The PDK used here is ASAP7 with modified .lib files: the timing, capacitance and power values were changed, while the .lef, .gds and wire RC files are unchanged. All results below are for the modified .lib, and differ from what the original PDK gives.

<file path="src/rtl/dma_bus_arbiter.sv">
// Bus arbiter / command controller for the 12-word device-to-memory DMA engine.
// Optional grant watchdog enabled by defining ARB_TIMEOUT_EN.
module dma_bus_arbiter #(
  parameter int unsigned TIMEOUT_CYCLES = 64
) (
  input  logic       CLK,
  input  logic       reset_n,
  input  logic       dma_begin,
  input  logic       BR,
  input  logic       dma_end,
  input  logic       cpu_mem_busy,
  output logic       cmd,
  output logic       BG,
  output logic       cpu_stall,
  output logic [7:0] xfer_count,
  output logic       timeout_err
);

  typedef enum logic [2:0] {
    S_IDLE,
    S_CMD,
    S_WAIT_BUS,
    S_GRANT,
    S_RELEASE
  } state_e;

  state_e     state_q, state_d;
  logic       pending_q, pending_d;
  logic       cmd_q, cmd_d;
  logic       bg_q, bg_d;
  logic [7:0] xfer_count_q, xfer_count_d;
  logic       timeout_err_q, timeout_err_d;
  logic       wd_expire;

`ifdef ARB_TIMEOUT_EN
  logic [7:0] grant_cnt_q, grant_cnt_d;

  // Counter sits at zero outside GRANT, so it is clear on GRANT entry.
  always_comb begin
    grant_cnt_d = '0;
    if (state_q == S_GRANT) begin
      grant_cnt_d = grant_cnt_q + 8'd1;
    end
  end

  always_ff @(posedge CLK or negedge reset_n) begin
    if (!reset_n) begin
      grant_cnt_q <= '0;
    end else begin
      grant_cnt_q <= grant_cnt_d;
    end
  end

  assign wd_expire = (state_q == S_GRANT) && (grant_cnt_q == 8'(TIMEOUT_CYCLES - 1));
`else
  logic unused_timeout_cfg;
  assign unused_timeout_cfg = ^TIMEOUT_CYCLES;
  assign wd_expire          = 1'b0;
`endif

  always_comb begin
    state_d       = state_q;
    pending_d     = pending_q;
    xfer_count_d  = xfer_count_q;
    timeout_err_d = 1'b0;

    // One-deep latch: a begin outside IDLE is remembered; extra ones merge.
    if (state_q != S_IDLE && dma_begin) begin
      pending_d = 1'b1;
    end

    case (state_q)
      S_IDLE: begin
        if (dma_begin || pending_q) begin
          state_d   = S_CMD;
          pending_d = 1'b0;
        end
      end
      S_CMD: begin
        if (BR) begin
          state_d = S_WAIT_BUS;
        end
      end
      S_WAIT_BUS: begin
        if (!cpu_mem_busy) begin
          state_d = S_GRANT;
        end
      end
      S_GRANT: begin
        // A completion on the timeout edge wins over the watchdog.
        if (dma_end) begin
          state_d      = S_RELEASE;
          xfer_count_d = xfer_count_q + 8'd1;
        end else if (wd_expire) begin
          state_d       = S_RELEASE;
          timeout_err_d = 1'b1;
        end
      end
      S_RELEASE: begin
        if (!BR) begin
          state_d = S_IDLE;
        end
      end
      default: begin
        state_d = S_IDLE;
      end
    endcase

    // Registered decodes of the next state keep inputs off the output path.
    cmd_d = (state_d == S_CMD) || (state_d == S_WAIT_BUS) || (state_d == S_GRANT);
    bg_d  = (state_d == S_GRANT);
  end

  always_ff @(posedge CLK or negedge reset_n) begin
    if (!reset_n) begin
      state_q       <= S_IDLE;
      pending_q     <= 1'b0;
      cmd_q         <= 1'b0;
      bg_q          <= 1'b0;
      xfer_count_q  <= '0;
      timeout_err_q <= 1'b0;
    end else begin
      state_q       <= state_d;
      pending_q     <= pending_d;
      cmd_q         <= cmd_d;
      bg_q          <= bg_d;
      xfer_count_q  <= xfer_count_d;
      timeout_err_q <= timeout_err_d;
    end
  end

  assign cmd         = cmd_q;
  assign BG          = bg_q;
  assign cpu_stall   = (state_q == S_WAIT_BUS) || (state_q == S_GRANT) || (state_q == S_RELEASE);
  assign xfer_count  = xfer_count_q;
  assign timeout_err = timeout_err_q;

endmodule

</file>
<file path="config.mk">
export PLATFORM = asap7
export DESIGN_NAME = dma_bus_arbiter
export DESIGN_NICKNAME = d
export VERILOG_FILES = /design/src/rtl/dma_bus_arbiter.sv
export SDC_FILE = /design/constraint.sdc
export NUM_CORES = 1
export LEC_CHECK = 0
export BUFFER_PORTS_ARGS = -buffer_cell BUFx2_ASAP7_75t_R
export CAP_MARGIN = 5
export CORE_ASPECT_RATIO = 0.9
export CORE_MARGIN = 1.2
export CORE_UTILIZATION = 35
export CORNER = TC
export CTS_CLUSTER_DIAMETER = 20
export DETAILED_ROUTE_END_ITERATION = 8
export PLACE_DENSITY = 0.61
export SLEW_MARGIN = 20
export SYNTH_ARGS = -nofsm -noshare
export SYNTH_HDL_FRONTEND = slang
export SYNTH_SLANG_ARGS = --single-unit
export TC_NLDM_LIB_FILES = /design/modified/asap7sc7p5t_AO_RVT_TT_nldm_211120.lib /design/modified/asap7sc7p5t_INVBUF_RVT_TT_nldm_220122.lib /design/modified/asap7sc7p5t_OA_RVT_TT_nldm_211120.lib /design/modified/asap7sc7p5t_SIMPLE_RVT_TT_nldm_211120.lib /design/modified/asap7sc7p5t_SEQ_RVT_TT_nldm_220123.lib
</file>
<file path="constraint.sdc">
# times in ps, capacitances in fF
create_clock -name CLK -period 830 [get_ports CLK]
set_clock_uncertainty 20 [all_clocks]
set_input_delay 41.5 -clock CLK [delete_from_list [all_inputs] [get_ports CLK]]
set_output_delay 41.5 -clock CLK [all_outputs]
set_load 1 [all_outputs]
</file>
<file path="asap7_excerpts/config.mk">
# From asap7/config.mk (excerpt)
# A value set with ?= is a default, which the design's own settings replace.
export DONT_USE_CELLS          = *x1p*_ASAP7* *xp*_ASAP7*
export DONT_USE_CELLS          += SDF* ICG*
export IO_PLACER_H             ?= M4
export IO_PLACER_V             ?= M5
export PLACE_DENSITY ?= 0.60
export MIN_ROUTING_LAYER       ?= M2
export MIN_CLK_ROUTING_LAYER   ?= M4
export MAX_ROUTING_LAYER       ?= M7
</file>
<file path="asap7_excerpts/tech.lef">
# From asap7/lef/asap7_tech_1x_201209.lef (excerpt)
LAYER M1
  TYPE ROUTING ;
  DIRECTION VERTICAL ;
  PITCH 0.036 ;
  WIDTH 0.018 ;
END M1
LAYER M2
  TYPE ROUTING ;
  DIRECTION HORIZONTAL ;
  WIDTH 0.018 ;
  PITCH 0.045 0.036 ;
END M2
LAYER M3
  TYPE ROUTING ;
  DIRECTION VERTICAL ;
  PITCH 0.036 ;
  WIDTH 0.018 ;
END M3
LAYER M4
  TYPE ROUTING ;
  DIRECTION HORIZONTAL ;
  PITCH 0.048 ;
  WIDTH 0.024 ;
END M4
LAYER M5
  TYPE ROUTING ;
  DIRECTION VERTICAL ;
  PITCH 0.048 ;
  WIDTH 0.024 ;
END M5
LAYER M6
  TYPE ROUTING ;
  DIRECTION HORIZONTAL ;
  PITCH 0.064 ;
  WIDTH 0.032 ;
END M6
LAYER M7
  TYPE ROUTING ;
  DIRECTION VERTICAL ;
  PITCH 0.064 ;
  WIDTH 0.032 ;
  TYPE ROUTING ;
  DIRECTION VERTICAL ;
END M7
# From asap7/lef/asap7sc7p5t_28_R_1x_220121a.lef (excerpt)
SITE asap7sc7p5t
  CLASS CORE ;
  SIZE 0.054 BY 0.270 ;
END asap7sc7p5t
</file>
<file path="asap7_excerpts/setRC.tcl">
# From asap7/setRC.tcl (excerpt)
# Resistance in kohm and capacitance in fF, per um of wire. Final timing uses extracted values instead.
set_layer_rc -layer M2 -resistance 4.62311E-02 -capacitance 1.84542E-01
set_layer_rc -layer M3 -resistance 3.63251E-02 -capacitance 1.53955E-01
set_layer_rc -layer M4 -resistance 2.03083E-02 -capacitance 1.89434E-01
set_layer_rc -layer M5 -resistance 1.93005E-02 -capacitance 1.71593E-01
set_layer_rc -layer M6 -resistance 1.18619E-02 -capacitance 1.76146E-01
set_layer_rc -layer M7 -resistance 1.25311E-02 -capacitance 1.47030E-01
set_wire_rc -signal -resistance 3.23151E-02 -capacitance 1.73323E-01
set_wire_rc -clock -resistance 5.13971E-02 -capacitance 1.44549E-01
</file>
<file path="asap7_excerpts/modified/cells.lib">
/* modified .lib (not the original values) */
/* An excerpt, not the whole library; the values are the modified ones that the flow read. It holds,
   for a selection of cell families, the type with the most instances after synthesis of run 1. It
   also covers part of the worst setup path after synthesis of run 1. Delay tables are given for
   some arcs of that path, cut to the rows and columns near its slews and loads. Of an arc's
   conditions, only those that set its delay on the path are kept. The other tables are samples, cut
   to their first index points. Units and nominal conditions, the same in each file, are given once.
   Everything else is left out. */
/* /design/modified/asap7sc7p5t_AO_RVT_TT_nldm_211120.lib (modified) */
library (asap7sc7p5t_AO_RVT_TT_nldm_211120) {
  delay_model : table_lookup;
  capacitive_load_unit (1,ff);
  leakage_power_unit : "1pW";
  time_unit : "1ps";
  voltage_unit : "1V";
  input_threshold_pct_fall : 50;
  input_threshold_pct_rise : 50;
  nom_voltage : 0.7;
  output_threshold_pct_fall : 50;
  output_threshold_pct_rise : 50;
  slew_lower_threshold_pct_fall : 10;
  slew_lower_threshold_pct_rise : 10;
  slew_upper_threshold_pct_fall : 90;
  slew_upper_threshold_pct_rise : 90;
  lu_table_template (delay_template_7x7_x1) {
    variable_1 : input_net_transition;
    variable_2 : total_output_net_capacitance;
  }
  cell (AO32x1_ASAP7_75t_R) {
    area : 0.11664;
    leakage_power () {
      value : 98.7268;
    }
    pin (Y) {
      direction : output;
      function : "(A1 * A2 * A3) + (B1 * B2)";
      max_capacitance : 46.08;
      timing () {
        related_pin : "A1";
        timing_sense : positive_unate;
        timing_type : combinational;
        cell_rise (delay_template_7x7_x1) {
          index_1 ("5, 10, 20");
          index_2 ("0.72, 1.44");
          values ( \
            "30.8411, 35.9562", \
            "32.6435, 37.8334", \
            "36.9196, 42.0957" \
          );
        }
      }
    }
    pin (A1) {
      direction : input;
      capacitance : 0.612927;
    }
    pin (A2) {
      direction : input;
      capacitance : 0.508584;
    }
    pin (A3) {
      direction : input;
      capacitance : 0.567699;
    }
    pin (B1) {
      direction : input;
      capacitance : 0.540522;
    }
    pin (B2) {
      direction : input;
      capacitance : 0.489382;
    }
  }
}
/* /design/modified/asap7sc7p5t_INVBUF_RVT_TT_nldm_220122.lib (modified) */
library (asap7sc7p5t_INVBUF_RVT_TT_nldm_211120) {
  lu_table_template (delay_template_7x7_x1) {
    variable_1 : input_net_transition;
    variable_2 : total_output_net_capacitance;
  }
  power_lut_template (power_template_7x7_x1) {
    variable_1 : input_transition_time;
    variable_2 : total_output_net_capacitance;
  }
  cell (BUFx3_ASAP7_75t_R) {
    area : 0.08748;
    leakage_power () {
      value : 122.782;
    }
    pin (Y) {
      direction : output;
      function : "A";
      max_capacitance : 92.16;
      timing () {
        related_pin : "A";
        timing_sense : positive_unate;
        timing_type : combinational;
        cell_fall (delay_template_7x7_x1) {
          index_1 ("20, 40");
          index_2 ("1.44, 2.88, 5.76");
          values ( \
            "25.7663, 28.3566, 32.7282", \
            "33.0275, 35.7524, 40.2689" \
          );
        }
      }
    }
    pin (A) {
      direction : input;
      capacitance : 0.799579;
    }
  }
  cell (INVx1_ASAP7_75t_R) {
    area : 0.04374;
    leakage_power () {
      value : 32.7416;
    }
    pin (Y) {
      direction : output;
      function : "!A";
      max_capacitance : 46.08;
      timing () {
        related_pin : "A";
        timing_sense : negative_unate;
        timing_type : combinational;
        cell_rise (delay_template_7x7_x1) {
          index_1 ("5, 10, 20");
          index_2 ("0.72, 1.44");
          values ( \
            "6.76901, 9.64443", \
            "8.52537, 11.3836", \
            "11.3613, 14.9632" \
          );
        }
      }
      internal_power () {
        related_pin : "A";
        rise_power (power_template_7x7_x1) {
          index_1 ("5, 10");
          index_2 ("0.72, 1.44");
          values ( \
            "0.0717298, 0.0736066", \
            "0.0685798, 0.0703504" \
          );
        }
      }
    }
    pin (A) {
      direction : input;
      capacitance : 0.632327;
    }
  }
}
/* /design/modified/asap7sc7p5t_OA_RVT_TT_nldm_211120.lib (modified) */
library (asap7sc7p5t_OA_RVT_TT_nldm_211120) {
  lu_table_template (delay_template_7x7_x1) {
    variable_1 : input_net_transition;
    variable_2 : total_output_net_capacitance;
  }
  cell (OA211x2_ASAP7_75t_R) {
    area : 0.11664;
    leakage_power () {
      value : 117.25;
    }
    pin (Y) {
      direction : output;
      function : "(A1 * B * C) + (A2 * B * C)";
      max_capacitance : 92.16;
      timing () {
        related_pin : "A1";
        timing_sense : positive_unate;
        timing_type : combinational;
        cell_rise (delay_template_7x7_x1) {
          index_1 ("5, 10, 20");
          index_2 ("1.44, 2.88");
          values ( \
            "22.6628, 26.2695", \
            "23.8766, 27.4878", \
            "26.5429, 30.1411" \
          );
        }
      }
    }
    pin (A1) {
      direction : input;
      capacitance : 0.619877;
    }
    pin (A2) {
      direction : input;
      capacitance : 0.656473;
    }
    pin (B) {
      direction : input;
      capacitance : 0.500141;
    }
    pin (C) {
      direction : input;
      capacitance : 0.513657;
    }
  }
}
/* /design/modified/asap7sc7p5t_SIMPLE_RVT_TT_nldm_211120.lib (modified) */
library (asap7sc7p5t_SIMPLE_RVT_TT_nldm_211120) {
  lu_table_template (delay_template_7x7_x1) {
    variable_1 : input_net_transition;
    variable_2 : total_output_net_capacitance;
  }
  power_lut_template (power_template_7x7_x1) {
    variable_1 : input_transition_time;
    variable_2 : total_output_net_capacitance;
  }
  cell (AND3x1_ASAP7_75t_R) {
    area : 0.08748;
    leakage_power () {
      value : 64.4864;
    }
    pin (Y) {
      direction : output;
      function : "(A * B * C)";
      max_capacitance : 46.08;
      timing () {
        related_pin : "A";
        timing_sense : positive_unate;
        timing_type : combinational;
        cell_rise (delay_template_7x7_x1) {
          index_1 ("5, 10");
          index_2 ("0.72, 1.44");
          values ( \
            "32.4167, 38.0147", \
            "34.3345, 40.0025" \
          );
        }
      }
    }
    pin (A) {
      direction : input;
      capacitance : 0.754886;
    }
    pin (B) {
      direction : input;
      capacitance : 0.707859;
    }
    pin (C) {
      direction : input;
      capacitance : 0.706931;
    }
  }
  cell (NAND2x1_ASAP7_75t_R) {
    area : 0.08748;
    leakage_power () {
      value : 109.483;
    }
    pin (Y) {
      direction : output;
      function : "(!A) + (!B)";
      max_capacitance : 46.08;
      timing () {
        related_pin : "A";
        timing_sense : negative_unate;
        timing_type : combinational;
        cell_rise (delay_template_7x7_x1) {
          index_1 ("5, 10, 20");
          index_2 ("0.72, 1.44");
          values ( \
            "11.4148, 14.6754", \
            "13.3018, 16.6694", \
            "17.3258, 20.63" \
          );
        }
      }
    }
    pin (A) {
      direction : input;
      capacitance : 0.970379;
    }
    pin (B) {
      direction : input;
      capacitance : 0.970524;
    }
  }
  cell (NOR2x1_ASAP7_75t_R) {
    area : 0.08748;
    leakage_power () {
      value : 93.5516;
    }
    pin (Y) {
      direction : output;
      function : "(!A * !B)";
      max_capacitance : 46.08;
      timing () {
        related_pin : "A";
        timing_sense : negative_unate;
        timing_type : combinational;
        cell_rise (delay_template_7x7_x1) {
          index_1 ("5, 10");
          index_2 ("0.72, 1.44");
          values ( \
            "8.45149, 11.0064", \
            "9.82071, 12.3957" \
          );
        }
      }
    }
    pin (A) {
      direction : input;
      capacitance : 1.08147;
    }
    pin (B) {
      direction : input;
      capacitance : 1.09855;
    }
  }
  cell (OR4x1_ASAP7_75t_R) {
    area : 0.10206;
    leakage_power () {
      value : 67.5084;
    }
    pin (Y) {
      direction : output;
      function : "(A) + (B) + (C) + (D)";
      max_capacitance : 46.08;
    }
    pin (A) {
      direction : input;
      capacitance : 0.602137;
    }
    pin (B) {
      direction : input;
      capacitance : 0.557374;
    }
    pin (C) {
      direction : input;
      capacitance : 0.553255;
    }
    pin (D) {
      direction : input;
      capacitance : 0.572904;
    }
  }
  cell (OR4x2_ASAP7_75t_R) {
    area : 0.11664;
    pin (Y) {
      direction : output;
      function : "(A) + (B) + (C) + (D)";
      max_capacitance : 92.16;
      timing () {
        related_pin : "D";
        timing_sense : positive_unate;
        timing_type : combinational;
        cell_fall (delay_template_7x7_x1) {
          index_1 ("10, 20, 40");
          index_2 ("1.44, 2.88");
          values ( \
            "67.4025, 74.2422", \
            "70.102, 76.92", \
            "74.9776, 81.8133" \
          );
        }
      }
    }
    pin (A) {
      direction : input;
      capacitance : 0.600195;
    }
    pin (B) {
      direction : input;
      capacitance : 0.557093;
    }
    pin (C) {
      direction : input;
      capacitance : 0.553807;
    }
    pin (D) {
      direction : input;
      capacitance : 0.571395;
    }
  }
  cell (OR5x1_ASAP7_75t_R) {
    area : 0.11664;
    pin (Y) {
      direction : output;
      function : "(A) + (B) + (C) + (D) + (E)";
      max_capacitance : 46.08;
      timing () {
        related_pin : "E";
        timing_sense : positive_unate;
        timing_type : combinational;
        cell_fall (delay_template_7x7_x1) {
          index_1 ("20, 40, 80");
          index_2 ("0.72, 1.44, 2.88");
          values ( \
            "70.2015, 76.7643, 87.3202", \
            "74.8858, 81.4685, 92.0095", \
            "81.9143, 88.6188, 99.3069" \
          );
        }
      }
    }
    pin (A) {
      direction : input;
      capacitance : 0.521828;
    }
    pin (B) {
      direction : input;
      capacitance : 0.474364;
    }
    pin (C) {
      direction : input;
      capacitance : 0.472686;
    }
    pin (D) {
      direction : input;
      capacitance : 0.473322;
    }
    pin (E) {
      direction : input;
      capacitance : 0.511003;
    }
  }
  cell (TIEHIx1_ASAP7_75t_R) {
    area : 0.04374;
    leakage_power () {
      value : 0.903138;
    }
    pin (H) {
      direction : output;
      function : "1";
    }
  }
  cell (XNOR2x1_ASAP7_75t_R) {
    area : 0.17496;
    pin (Y) {
      direction : output;
      function : "(A * B) + (!A * !B)";
      max_capacitance : 46.08;
      timing () {
        related_pin : "B";
        timing_sense : negative_unate;
        timing_type : combinational;
        when : "!A";
        cell_rise (delay_template_7x7_x1) {
          index_1 ("20, 40");
          index_2 ("0.72, 1.44");
          values ( \
            "11.5978, 14.1919", \
            "14.5628, 17.644" \
          );
        }
      }
    }
    pin (A) {
      direction : input;
      capacitance : 2.00582;
    }
    pin (B) {
      direction : input;
      capacitance : 2.00158;
    }
  }
  cell (XNOR2x2_ASAP7_75t_R) {
    area : 0.16038;
    leakage_power () {
      value : 262.556;
    }
    pin (Y) {
      direction : output;
      function : "(A * B) + (!A * !B)";
      max_capacitance : 92.16;
      internal_power () {
        related_pin : "B";
        when : "!A";
        rise_power (power_template_7x7_x1) {
          index_1 ("5, 10, 20");
          index_2 ("1.44, 2.88");
          values ( \
            "0.26933, 0.273641", \
            "0.267153, 0.271285", \
            "0.263946, 0.268078" \
          );
        }
      }
    }
    pin (A) {
      direction : input;
      capacitance : 1.2839;
    }
    pin (B) {
      direction : input;
      capacitance : 1.24126;
    }
  }
}
/* /design/modified/asap7sc7p5t_SEQ_RVT_TT_nldm_220123.lib (modified) */
library (asap7sc7p5t_SEQ_RVT_TT_nldm_220123) {
  lu_table_template (delay_template_7x7) {
    variable_1 : input_net_transition;
    variable_2 : total_output_net_capacitance;
  }
  power_lut_template (passive_power_template_7x1) {
    variable_1 : input_transition_time;
  }
  cell (DFFASRHQNx1_ASAP7_75t_R) {
    area : 0.37908;
    leakage_power () {
      value : 187.561;
    }
    pin (QN) {
      direction : output;
      function : "IQN";
      max_capacitance : 46.08;
      timing () {
        related_pin : "CLK";
        timing_sense : non_unate;
        timing_type : rising_edge;
        cell_fall (delay_template_7x7) {
          index_1 ("5, 10, 20");
          index_2 ("2.88, 5.76");
          values ( \
            "68.5604, 82.2582", \
            "70.3243, 84.022", \
            "73.7523, 87.4525" \
          );
        }
      }
    }
    pin (CLK) {
      direction : input;
      capacitance : 0.527705;
      internal_power () {
        when : "(!D * !RESETN * !SETN * !QN)";
        rise_power (passive_power_template_7x1) {
          index_1 ("5, 10");
          values ( \
            "0.224292, 0.221851" \
          );
        }
      }
    }
    pin (D) {
      direction : input;
      capacitance : 0.640314;
    }
    pin (RESETN) {
      direction : input;
      capacitance : 0.843361;
    }
    pin (SETN) {
      direction : input;
      capacitance : 1.23057;
    }
    ff (IQN,IQNN) {
      clear : "!SETN";
      clocked_on : "CLK";
      next_state : "!D";
      preset : "!RESETN";
    }
  }
}
</file>
The following results are with the modified .lib, not the original.
Yosys cells after proc, flatten, opt, wreduce, memory -nomap -nowiden. Index checks and enable logic that the tools add are counted.

Register bits after elaboration: 14. Bits in latches: 0. Memory bits (writable): 0. Memory bits (read-only): 0. Input bits: 6. Word-level logic and storage cells: 31. Memories: 0.

Add/subtract/negate cells: 1. Multipliers: 0. Div/mod/pow operators: 0. Magnitude comparators: 0. Equality and inequality tests: 7. Shifts and indexed selects: 0. Muxes and demuxes: 9. Bitwise gates (word level): 0. Reductions and logical operators: 9.

Operators with widths (number): $mux W3 (5); $pmux W3 S5 (1); $eq A3 B2 Y1 const B (4); $add A8 B1 Y8 const B (1); $eq A3 B1 Y1 const B (2); $logic_or A1 B1 Y1 (5); $eq A3 B3 Y1 const B (1); $logic_not A3 Y1 (1); $mux W1 (3); $reduce_bool A3 Y1 (1); $reduce_and A2 Y1 (1); $logic_and A1 B1 Y1 (1).

Depth between registers and ports, before layout. Gate-level depths: netlist of run 1.

Word-level depth: 6. Mapped depth: 5.

Worst setup path before layout of run 1. No wires, ideal clock.

Path kind: register -> register. Start point: register state_q[1]. End point: register xfer_count_q[4] (netlist: xfer_count[4]). Setup time: 24.0 ps. Data arrival time: 277.8 ps. Required time: 786.0 ps. Slack: 508.2 ps. Stages on the path, launching flop included: 5. Clock period less this slack: 321.8 ps. Cell sequence: DFFASRHQNx1 -> OR5x1 -> BUFx3 -> OR4x2 -> XNOR2x1.

Word-level cells in the longest chain between the ends: 2.

Ends and longest elaborated chain: from (decl) (line 27) `state_e state_q, state_d;`; from (signal assigned) (line 123) `state_q <= state_d;`; $eq A3 B2 Y1 (line 72) `case (state_q)`; $reduce_and A2 Y1 (no line); to (signal assigned) (line 127) `xfer_count_q <= xfer_count_d;`; to (decl) (line 31) `logic [7:0] xfer_count_q, xfer_count_d;`.

No other way between the ends. A chain may end at the register's enable or synchronous reset.

Final worst setup path of run 1.
Start point: register state_q[1]. End point: register xfer_count_q[7] (netlist: xfer_count[7]).

Same word-level chain as after synthesis.

Cells and area after synthesis of run 1, for the excerpt's cell types.
Cells by type: INVx1 (number 17, area 0.744 um^2); DFFASRHQNx1 (number 14, area 5.307 um^2); XNOR2x2 (number 5, area 0.802 um^2); OR4x1 (number 3, area 0.306 um^2); AND3x1 (number 3, area 0.262 um^2); AO32x1 (number 2, area 0.233 um^2); OA211x2 (number 2, area 0.233 um^2); NAND2x1 (number 2, area 0.175 um^2); NOR2x1 (number 2, area 0.175 um^2); XNOR2x1 (number 1, area 0.175 um^2); OR4x2 (number 1, area 0.117 um^2); OR5x1 (number 1, area 0.117 um^2); BUFx3 (number 1, area 0.087 um^2); TIEHIx1 (number 1, area 0.044 um^2); types not in the excerpt (8) (number 12, area 1.064 um^2); total (number 67, area 9.842 um^2).

Cell delays on the worst setup path before layout of run 1. No wires, ideal clock.

Path kind: register -> register. Clock arrival at the launching flip-flop: 0.0 ps.

Arc by arc: DFFASRHQNx1 (timing arc CLK to QN, transitions rise to fall, slew at the input 0.0 ps, fanout 7, load 5.56 fF, arc delay 79.5 ps, arrival at the output 79.5 ps); OR5x1 (timing arc E to Y, transitions fall to fall, slew at the input 56.3 ps, fanout 1, load 0.80 fF, arc delay 78.5 ps, arrival at the output 158.0 ps); BUFx3 (timing arc A to Y, transitions fall to fall, slew at the input 24.9 ps, fanout 7, load 5.64 fF, arc delay 34.4 ps, arrival at the output 192.4 ps); OR4x2 (timing arc D to Y, transitions fall to fall, slew at the input 20.4 ps, fanout 1, load 2.00 fF, arc delay 72.9 ps, arrival at the output 265.3 ps); XNOR2x1 (timing arc B to Y, transitions fall to rise, slew at the input 28.4 ps, fanout 1, load 0.64 fF, arc delay 12.5 ps, arrival at the output 277.8 ps).

Data arrival time: 277.8 ps. Required time: 786.0 ps. Slack: 508.2 ps.

The following results are with the modified .lib, not the original.
==> results of run 1 <==
[stage by stage]
stage,cell area [um^2],power [mW],hold slack [ps],std cells
floorplan,10.4,0.0650,-0.0862,80
finish,12.9,0.0837,6.81,136
CTS,12.8,0.0842,1.58,135
global placement,12.5,0.0753,36.6,130
detailed placement,12.5,0.0756,36.9,130
global route,12.9,0.0879,4.46,136
[flip-flops by register name, indices dropped and copies added (netlist names)]
name and count:
BG 1, cmd 1, state_q 3, pending_q 1
xfer_count 8
[synthesized netlist by cell type]
| library cell | n |
|---|---|
| OR4x2 | 1 |
| AND3x1 | 3 |
| INVx1 | 17 |
| OAI21x1 | 2 |
| DFFASRHQNx1 | 14 |
| AO32x1 | 2 |
| BUFx3 | 1 |
| XNOR2x2 | 5 |
| NAND2x1 | 2 |
| TIELOx1 | 1 |
| AND2x2 | 1 |
| TIEHIx1 | 1 |
| AO21x1 | 1 |
| OR5x1 | 1 |
| OA211x2 | 2 |
| OR2x2 | 2 |
| XNOR2x1 | 1 |
| OR3x1 | 3 |
| NOR2x1 | 2 |
| BUFx2 | 1 |
| OA21x2 | 1 |
| OR4x1 | 3 |
[cells by family (layout without fill, tap and decap cells)]
| group | Yosys count | count (layout) | share of synthesized area |
|---|---|---|---|
| XOR/XNOR | 6 | 6 | 0.0993 |
| flip-flops | 14 | 14 | 0.539 |
| AO/OA/AOI/OAI | 8 | 8 | 0.0904 |
| buffers and inverters | 19 | 39 | 0.0919 |
| AND/OR/NAND/NOR | 18 | 18 | 0.170 |
| other | 2 | 15 | 0.00889 |
[path summary, 6_finish.rpt]
| check | from | endpoint | slack (ps) | cells past startpoint |
|---|---|---|---|---|
| worst max register to register | state_q[1]$_DFF_PN0_ | xfer_count[7]$_DFFE_PN0P_ | 483 | 3 |
| max in group asynchronous | reset_n | xfer_count[0]$_DFFE_PN0P_ | 751 | 3 |
| worst max-delay path | state_q[1]$_DFF_PN0_ | xfer_count[7]$_DFFE_PN0P_ | 483 | 3 |
| worst min-delay path | cpu_mem_busy | BG$_DFF_PN0_ | 7 | 3 |
| min in group asynchronous | reset_n | xfer_count[6]$_DFFE_PN0P_ | 12 | 3 |
| worst min register to register | xfer_count[7]$_DFFE_PN0P_ | xfer_count[7]$_DFFE_PN0P_ | 56 | 2 |
[area by class of cell]
type / instances / area, um^2 / share of cell area
Timing Repair Buffer: 19 / 1.39 / 0.107
Multi-Input combinational cell: 32 / 3.54 / 0.275
Sequential cell: 14 / 5.31 / 0.411
Clock buffer: 3 / 0.219 / 0.0169
Inverter: 17 / 0.744 / 0.0576
Tap cell: 36 / 1.05 / 0.0814
Tie cell: 15 / 0.656 / 0.0508
[layer usage]
metal	wire length, um	vias up
M7	0	-
M6	0	0
M5	13	0
M4	12	15
M3	75	36
M2	61	342
M1	-	260
[repair_timing]
action                                  CTS  global route
gates resized for setup                   0             0
hold buffers                              2             1
endpoints found under the setup margin    0             0
hold endpoints to repair                 14             1
[tightest hold or removal path, delay by kind of cell]
kind / cells / cell delay, ps
buf+inv: 1 / 17
simple gates: 2 / 37
[power by group]
group          switching [mW]  internal (mW)
Clock                 0.00659        0.00221
Sequential             0.0113         0.0288
Combinational          0.0198         0.0149
==> flow_metrics.env, run 1 <==
export IMPL_outcome="finished, final reports clean"
export IMPL_synth_top_cells_by_area="DFFASRHQNx1 54%, XNOR2x2 8.1%, INVx1 7.6%"
export IMPL_dp_final_hpwl_um=128
export IMPL_dr_pass1_iters=3
export IMPL_relSlewSlack=0.715
export IMPL_avgSynthCellArea_um2=0.147
export IMPL_post_place_ws_ps=487
export IMPL_clock_latency_ps=50
export IMPL_hold_class="in2reg"
export IMPL_cts_buffers=3
export IMPL_drtIter0Drc=12
export IMPL_drc_errors=0
export IMPL_grt_util_m4=0.00935
export IMPL_via_per_inst=4.80
export IMPL_crit_required_ps=847
export IMPL_die_h_um=7.43
export IMPL_num_rows=18
export IMPL_fillers=141
export IMPL_slowest_delay_ps=116
export IMPL_grt_pass1_vias=633
export IMPL_path_buf_inv=0
export IMPL_wl_per_cell_um=1.19
export IMPL_leakagePower_nw=5.16
export IMPL_grt_total_usage=0.0343
export IMPL_max_slew_worst_pin_slew_ps=91.2
export IMPL_core_um2=26.8
export IMPL_finalSetupViolations=0
export IMPL_num_antenna_cells=0
export IMPL_period_share=0.419
export IMPL_dieArea_um2=59.4
export IMPL_ant_nets=0
export IMPL_ys_seq_area_frac=0.539
export IMPL_post_route_cells_drive_above_1_share=0.340
export IMPL_fin_setup_tns_ps=0
export IMPL_powerDensity_nw_per_um2=6480
export IMPL_path_clk_slew_ps=28
export IMPL_portBuffers=16
export IMPL_mostFrequentLayoutCell="BUFx2"
export IMPL_path_delay_family="simple AND/OR/NAND/NOR gates"
export IMPL_grt_use_m2=0.0696
export IMPL_io_pins=18
export IMPL_fp_dieW_um=7.99
export IMPL_synth_cells=67
export IMPL_mostFrequentLayoutCells="22 x BUFx2, 17 x INVx1, 14 x DFFASRHQNx1, 14 x TIEHIx1, 5 x XNOR2x2"
export IMPL_finalCriticalPeriod_ps=347
export IMPL_initial_utilization=0.368
export IMPL_cts_tree="built"
export IMPL_yosysUniqueCellTypes=22
export IMPL_crit_path_end_kind="flip-flop"
export IMPL_vias=653
export IMPL_busiest_layer="M2"
export IMPL_area_growth_pct=31.1
export IMPL_yosys_warnings=1
export IMPL_h_tree_depth=1
export IMPL_arrival_ps=364
export IMPL_synthesis_area_um2=9.84
export IMPL_grt_pass1_wl_um=263
export IMPL_drv_cap=0
export IMPL_cts_sinks=14
export IMPL_cpMaxStageDelayCell="OR5x1"
export IMPL_criticalPathCategory="reg2reg"
export IMPL_nets=108
export IMPL_grt_ovfl_total=0
export IMPL_rsz0062_at_grt="no"
export IMPL_synth_area_leader_cell="DFFASRHQNx1"
export IMPL_synth_top_area_share=0.539
export IMPL_peakVddDrop_mv=2.70
export IMPL_post_route_util=0.482
export IMPL_final_setup_worst_slack_ps=483
export IMPL_cts_setup_buffers=0
export IMPL_cts_buffer_depth=2
export IMPL_fmax_mhz=2880
export IMPL_synth_seq_cells=14
export IMPL_slew_violations=0
export IMPL_use_m3=0.0616
export IMPL_crit_chain="OR5x1, OR4x1, XNOR2x2"
export IMPL_clock_root_buffer="BUFx2"
export IMPL_cp_max_fo=7
export IMPL_grt_max_degree=15
export IMPL_wirelength_um=162
export IMPL_gp_congestion=0.450
export IMPL_startpoint_type="flip-flop"
export IMPL_finalHoldViolations=0
Power figures use the tool's default switching activity.
==> run 2: changes to the inputs <==
--- a/config.mk
+++ b/config.mk
@@ -13,7 +13,7 @@
 export CORNER = TC
 export CTS_CLUSTER_DIAMETER = 20
 export DETAILED_ROUTE_END_ITERATION = 8
-export PLACE_DENSITY = 0.61
+export PLACE_DENSITY = 0.63
 export SLEW_MARGIN = 20
 export SYNTH_ARGS = -nofsm -noshare
 export SYNTH_HDL_FRONTEND = slang
==> constraint.sdc (replaced) <==
# times in ps, capacitances in fF
create_clock -name CLK -period 310 [get_ports CLK]
set_clock_uncertainty 20 [all_clocks]
set_input_delay 15.5 -clock CLK [delete_from_list [all_inputs] [get_ports CLK]]
set_output_delay 15.5 -clock CLK [all_outputs]
set_load 1 [all_outputs]
The following results are with the modified .lib, not the original.
==> run 2 against run 1 <==
Compared with the run above: global-route usage is 0.55 points higher; sequential share of layout area decreased by 4.0 points; wire length increased by 8.0%; register-to-register slack got worse by 470 ps; first-iteration DRC count rose to 3.3 times the previous value; cell area rose by 11%; sequential power increased by 130%; die area stayed put; via count grew 15%; largest cell class unchanged; highest routed layer unchanged.
==> flow_metrics.env, run 2 (same netlist as run 1, synthesis figures left out) <==
export IMPL_finalHoldViolations=0
export IMPL_fin_setup_tns_ps=0
export IMPL_cts_sinks=14
export IMPL_finalCriticalPeriod_ps=302
export IMPL_grt_pass1_vias=742
export IMPL_wirelength_um=175
export IMPL_hold_class="in2async"
export IMPL_arrival_ps=317
export IMPL_initial_utilization=0.368
export IMPL_mostFrequentLayoutCells="29 x BUFx2, 17 x INVx1, 14 x DFFASRHQNx1, 14 x TIEHIx1, 10 x BUFx3"
export IMPL_period_share=0.975
export IMPL_grt_ovfl_total=0
export IMPL_p_total_mw=0.242
export IMPL_rsz0062_at_grt="yes"
export IMPL_num_rows=18
export IMPL_grt_total_usage=0.0398
export IMPL_final_cells=153
export IMPL_dp_final_hpwl_um=141
export IMPL_clock_root_buffer="BUFx2"
export IMPL_vias=753
export IMPL_area_growth_pct=45.2
export IMPL_max_slew_worst_pin_slew_ps=77.5
export IMPL_leakagePower_nw=6.30
export IMPL_num_antenna_cells=0
export IMPL_finalSetupViolations=0
export IMPL_relSlewSlack=0.758
export IMPL_via_per_inst=4.92
export IMPL_fp_dieW_um=7.99
export IMPL_wl_per_cell_um=1.14
export IMPL_drc_errors=0
export IMPL_fillers=151
export IMPL_slew_violations=0
export IMPL_grt_max_degree=15
export IMPL_nets=125
export IMPL_clock_latency_ps=51
export IMPL_cp_max_fo=6
export IMPL_dpl_cell_area_um2=13.1
export IMPL_fmax_mhz=3310
export IMPL_peakVddDrop_mv=6.43
export IMPL_dieArea_um2=59.4
export IMPL_grt_pass1_wl_um=314
export IMPL_postLayoutCellArea_um2=14.3
export IMPL_io_pins=18
export IMPL_drv_cap=0
export IMPL_dp_cells=137
export IMPL_startpoint_type="flip-flop"
export IMPL_h_tree_depth=1
export IMPL_whs_ps=5.14
export IMPL_outcome="finished, final reports clean"
export IMPL_largest_register_ffs=8
export IMPL_dr_pass1_iters=3
export IMPL_criticalPathCategory="reg2reg"
export IMPL_cts_tree="built"
export IMPL_die_h_um=7.43
export IMPL_cts_buffer_depth=2
export IMPL_portBuffers=16
export IMPL_crit_path_end_kind="flip-flop"
export IMPL_gp_congestion=0.451
export IMPL_drtIter0Drc=39
export IMPL_cts_buffers=3
export IMPL_mostFrequentLayoutCell="BUFx2"
export IMPL_post_route_cells_drive_above_1_share=0.436
export IMPL_ant_nets=0
export IMPL_crit_required_ps=325
export IMPL_powerDensity_nw_per_um2=17000
export IMPL_core_um2=26.8
export IMPL_path_clk_slew_ps=30
[run 2: changes by cell type in the layout (fill, tap and decap cells not counted), sizes merged]
cell / previous run / this run
BUF: 22 / 39
[run 2: what timing repair did]
action                     in CTS  in global routing
hold endpoints to repair       19                  0
cloned                          0                  0
setup endpoints to repair       2                  5
pin swaps                       2                  2
hold buffers                   10                  0
setup buffers                   2                  1
resized for setup               0                  0
[run 2: metrics by stage]
stage	utilization	setup slack [ps]
CTS	0.531	-0.726
global placement	0.489	7.34
floorplan	-	-7.15
global route	0.534	-2.51
finish	0.534	7.83
detailed placement	0.489	3.51
[run 2: worst paths after layout]
| kind | from | endpoint | slack [ps] | cells past startpoint |
|---|---|---|---|---|
| min | reset_n | BG$_DFF_PN0_ | 5 | 4 |
| max | state_q[0]$_DFF_PN0_ | xfer_count[7]$_DFFE_PN0P_ | 8 | 3 |
| min in group CLK | dma_begin | pending_q$_DFF_PN0_ | 9 | 5 |
| max reg2reg | state_q[0]$_DFF_PN0_ | xfer_count[7]$_DFFE_PN0P_ | 8 | 3 |
| min reg2reg | xfer_count[7]$_DFFE_PN0P_ | xfer_count[7]$_DFFE_PN0P_ | 55 | 2 |
| max in group asynchronous | reset_n | state_q[1]$_DFF_PN0_ | 238 | 4 |
[run 2: metal layers]
| metal | global-route usage | wire, um |
|---|---|---|
| M6 | 0 | 0 |
| M7 | 0 | 0 |
| M3 | 0.0724 | 80 |
| M4 | 0.0127 | 15 |
| M2 | 0.0799 | 63 |
| M5 | 0.0319 | 15 |
[run 2: cell type report]
cell class	instances	area, um^2	area share
Timing Repair Buffer	36	2.77	0.194
Tie cell	15	0.656	0.0459
Sequential cell	14	5.31	0.371
Tap cell	36	1.05	0.0735
Multi-Input combinational cell	32	3.54	0.248
Inverter	17	0.744	0.0520
Clock buffer	3	0.219	0.0153
[run 2: where the power goes]
group	leakage, nW	total, mW	internal (mW)	switching [mW]
clock network	0.123	0.0233	0.00590	0.0174
logic	4.56	0.126	0.0516	0.0740
registers	1.62	0.0933	0.0770	0.0163
total	6.30	0.242	0.135	0.108
[run 2: critical path: stages (launching register included)]
cell and delay (ps):
DFFASRHQNx1 70, OR5x1 97, OR4x1 71, XNOR2x2 27
==> run 3: changes to the inputs <==
--- a/config.mk
+++ b/config.mk
@@ -13,6 +13,7 @@
 export CORNER = TC
 export CTS_CLUSTER_DIAMETER = 20
 export DETAILED_ROUTE_END_ITERATION = 8
+export GPL_TIMING_DRIVEN = 0
 export PLACE_DENSITY = 0.63
 export SLEW_MARGIN = 20
 export SYNTH_ARGS = -nofsm -noshare
The following results are with the modified .lib, not the original.
==> run 3 against run 2 <==
Compared with the run above: the flow now finishes with violations (setup timing); die area is the same; combinational power down 12%; clock power increased by 34%; sequential share of layout area shrank 0.19 points; critical path type unchanged; critical endpoint unchanged.
==> flow_metrics.env, run 3 (same netlist as run 1, synthesis figures left out) <==
export IMPL_outcome="finished, violations left"
export IMPL_failed_checks="setup timing"
export IMPL_cts_buffers=3
export IMPL_leakagePower_nw=6.37
export IMPL_final_setup_worst_slack_ps=-4.52
export IMPL_cts_tree="built"
export IMPL_postLayoutCellArea_um2=14.4
export IMPL_num_rows=18
export IMPL_path_clk_slew_ps=33
export IMPL_peakVddDrop_mv=6.31
export IMPL_h_tree_depth=1
export IMPL_cp_max_fo=6
export IMPL_clock_latency_ps=53
export IMPL_drtIter0Drc=26
export IMPL_rsz0062_at_grt="yes"
export IMPL_fp_dieW_um=7.99
export IMPL_mostFrequentLayoutCell="BUFx2"
export IMPL_wirelength_um=176
export IMPL_grt_max_degree=15
export IMPL_period_share=1.01
export IMPL_powerDensity_nw_per_um2=17200
export IMPL_final_cells=153
export IMPL_drc_errors=0
export IMPL_io_pins=18
export IMPL_dpl_cell_area_um2=12.6
export IMPL_criticalPathCategory="reg2reg"
export IMPL_initial_utilization=0.368
export IMPL_startpoint_type="flip-flop"
export IMPL_core_um2=26.8
export IMPL_dieArea_um2=59.4
export IMPL_area_growth_pct=45.9
export IMPL_vias=736
export IMPL_hold_class="in2async"
export IMPL_gp_congestion=0.447
export IMPL_cts_buffer_depth=2
export IMPL_finalCriticalPeriod_ps=315
export IMPL_drv_cap=0
export IMPL_via_per_inst=4.81
export IMPL_dp_cells=132
export IMPL_arrival_ps=335
export IMPL_grt_pass1_wl_um=304
export IMPL_finalSetupViolations=2
export IMPL_post_cts_resize_count=0
export IMPL_slew_violations=0
export IMPL_largest_register_ffs=8
export IMPL_ant_nets=0
export IMPL_clock_root_buffer="BUFx2"
export IMPL_dr_pass1_iters=2
export IMPL_nets=124
export IMPL_crit_path_end_kind="flip-flop"
export IMPL_cts_sinks=14
export IMPL_crit_required_ps=331
export IMPL_mostFrequentLayoutCells="30 x BUFx2, 17 x INVx1, 14 x DFFASRHQNx1, 14 x TIEHIx1, 8 x BUFx3"
export IMPL_num_antenna_cells=0
export IMPL_grt_total_usage=0.0390
export IMPL_cpMaxStageDelayCell="DFFASRHQNx1"
export IMPL_post_route_cells_drive_above_1_share=0.436
export IMPL_post_place_ws_ps=-19.4
export IMPL_dp_final_hpwl_um=125
export IMPL_p_total_mw=0.246
export IMPL_slowest_delay_ps=85
export IMPL_portBuffers=16
export IMPL_relSlewSlack=0.757
export IMPL_max_slew_worst_pin_slew_ps=77.6
export IMPL_grt_pass1_vias=751
export IMPL_finalHoldViolations=0
export IMPL_fin_setup_tns_ps=-6.59
export IMPL_crit_chain="OR5x1, BUFx3, OR4x1, XNOR2x2"
export IMPL_die_h_um=7.43
export IMPL_wl_per_cell_um=1.15
export IMPL_fmax_mhz=3180
export IMPL_grt_ovfl_total=0
run 3: routing by layer:
metal / vias to the layer above / routed length (um) / part of all wire / track usage
M1: 294 / - / - / -
M2: 386 / 65 / 0.37 / 0.0733
M3: 40 / 83 / 0.47 / 0.0750
M4: 16 / 12 / 0.068 / 0.0120
M5: 0 / 16 / 0.091 / 0.0319
M6: 0 / 0 / 0 / 0
M7: - / 0 / 0 / 0
run 3: worst max-delay path: cells and delay by family (launching register included):
family	cells	cell delay [ps]
buffers and inverters	1	33
and+or+nand+nor	2	136
xor gates and xnor gates	1	28
DFF	1	85
run 3: area by class of cell:
| cell class | instances | area (um^2) |
|---|---|---|
| tie cells | 15 | 0.656 |
| clock buffers | 4 | 0.394 |
| repair buffers | 33 | 2.51 |
| plain buffers | 2 | 0.160 |
| well taps | 36 | 1.05 |
| flip-flops and latches | 14 | 5.31 |
| multi-input cells | 32 | 3.54 |
| inverters | 17 | 0.744 |
| fillers | 154 | 12.4 |
run 3: metrics by stage:
step / hold slack, ps / utilization
finish: 4.61 / 0.536
CTS: 4.14 / 0.523
detailed placement: 11.3 / 0.472
global placement: 10.3 / 0.472
floorplan: -26.1 / -
global route: 4.05 / 0.536
run 3: final timing paths:
check | startpoint | to | slack, ps | cells after the start
min in group CLK | dma_end | state_q[1]$_DFF_PN0_ | 6 | 4
worst max-delay path | state_q[1]$_DFF_PN0_ | xfer_count[7]$_DFFE_PN0P_ | -5 | 4
worst min register to register | xfer_count[7]$_DFFE_PN0P_ | xfer_count[7]$_DFFE_PN0P_ | 55 | 2
worst min-delay path | reset_n | state_q[1]$_DFF_PN0_ | 5 | 4
max in group asynchronous | reset_n | pending_q$_DFF_PN0_ | 239 | 4
worst max register to register | state_q[1]$_DFF_PN0_ | xfer_count[7]$_DFFE_PN0P_ | -5 | 4
run 3: where the power goes:
part	internal [mW]	switching [mW]
sequential	0.0770	0.0267
combinational	0.0494	0.0620
clock	0.0122	0.0191
total	0.139	0.108
run 3: repair_timing:
item	CTS	global route
endpoints found under the hold margin	20	0
cloned	0	0
setup buffers	3	4
endpoints found under the setup margin	5	5
pin swaps	1	1
hold buffers	10	0
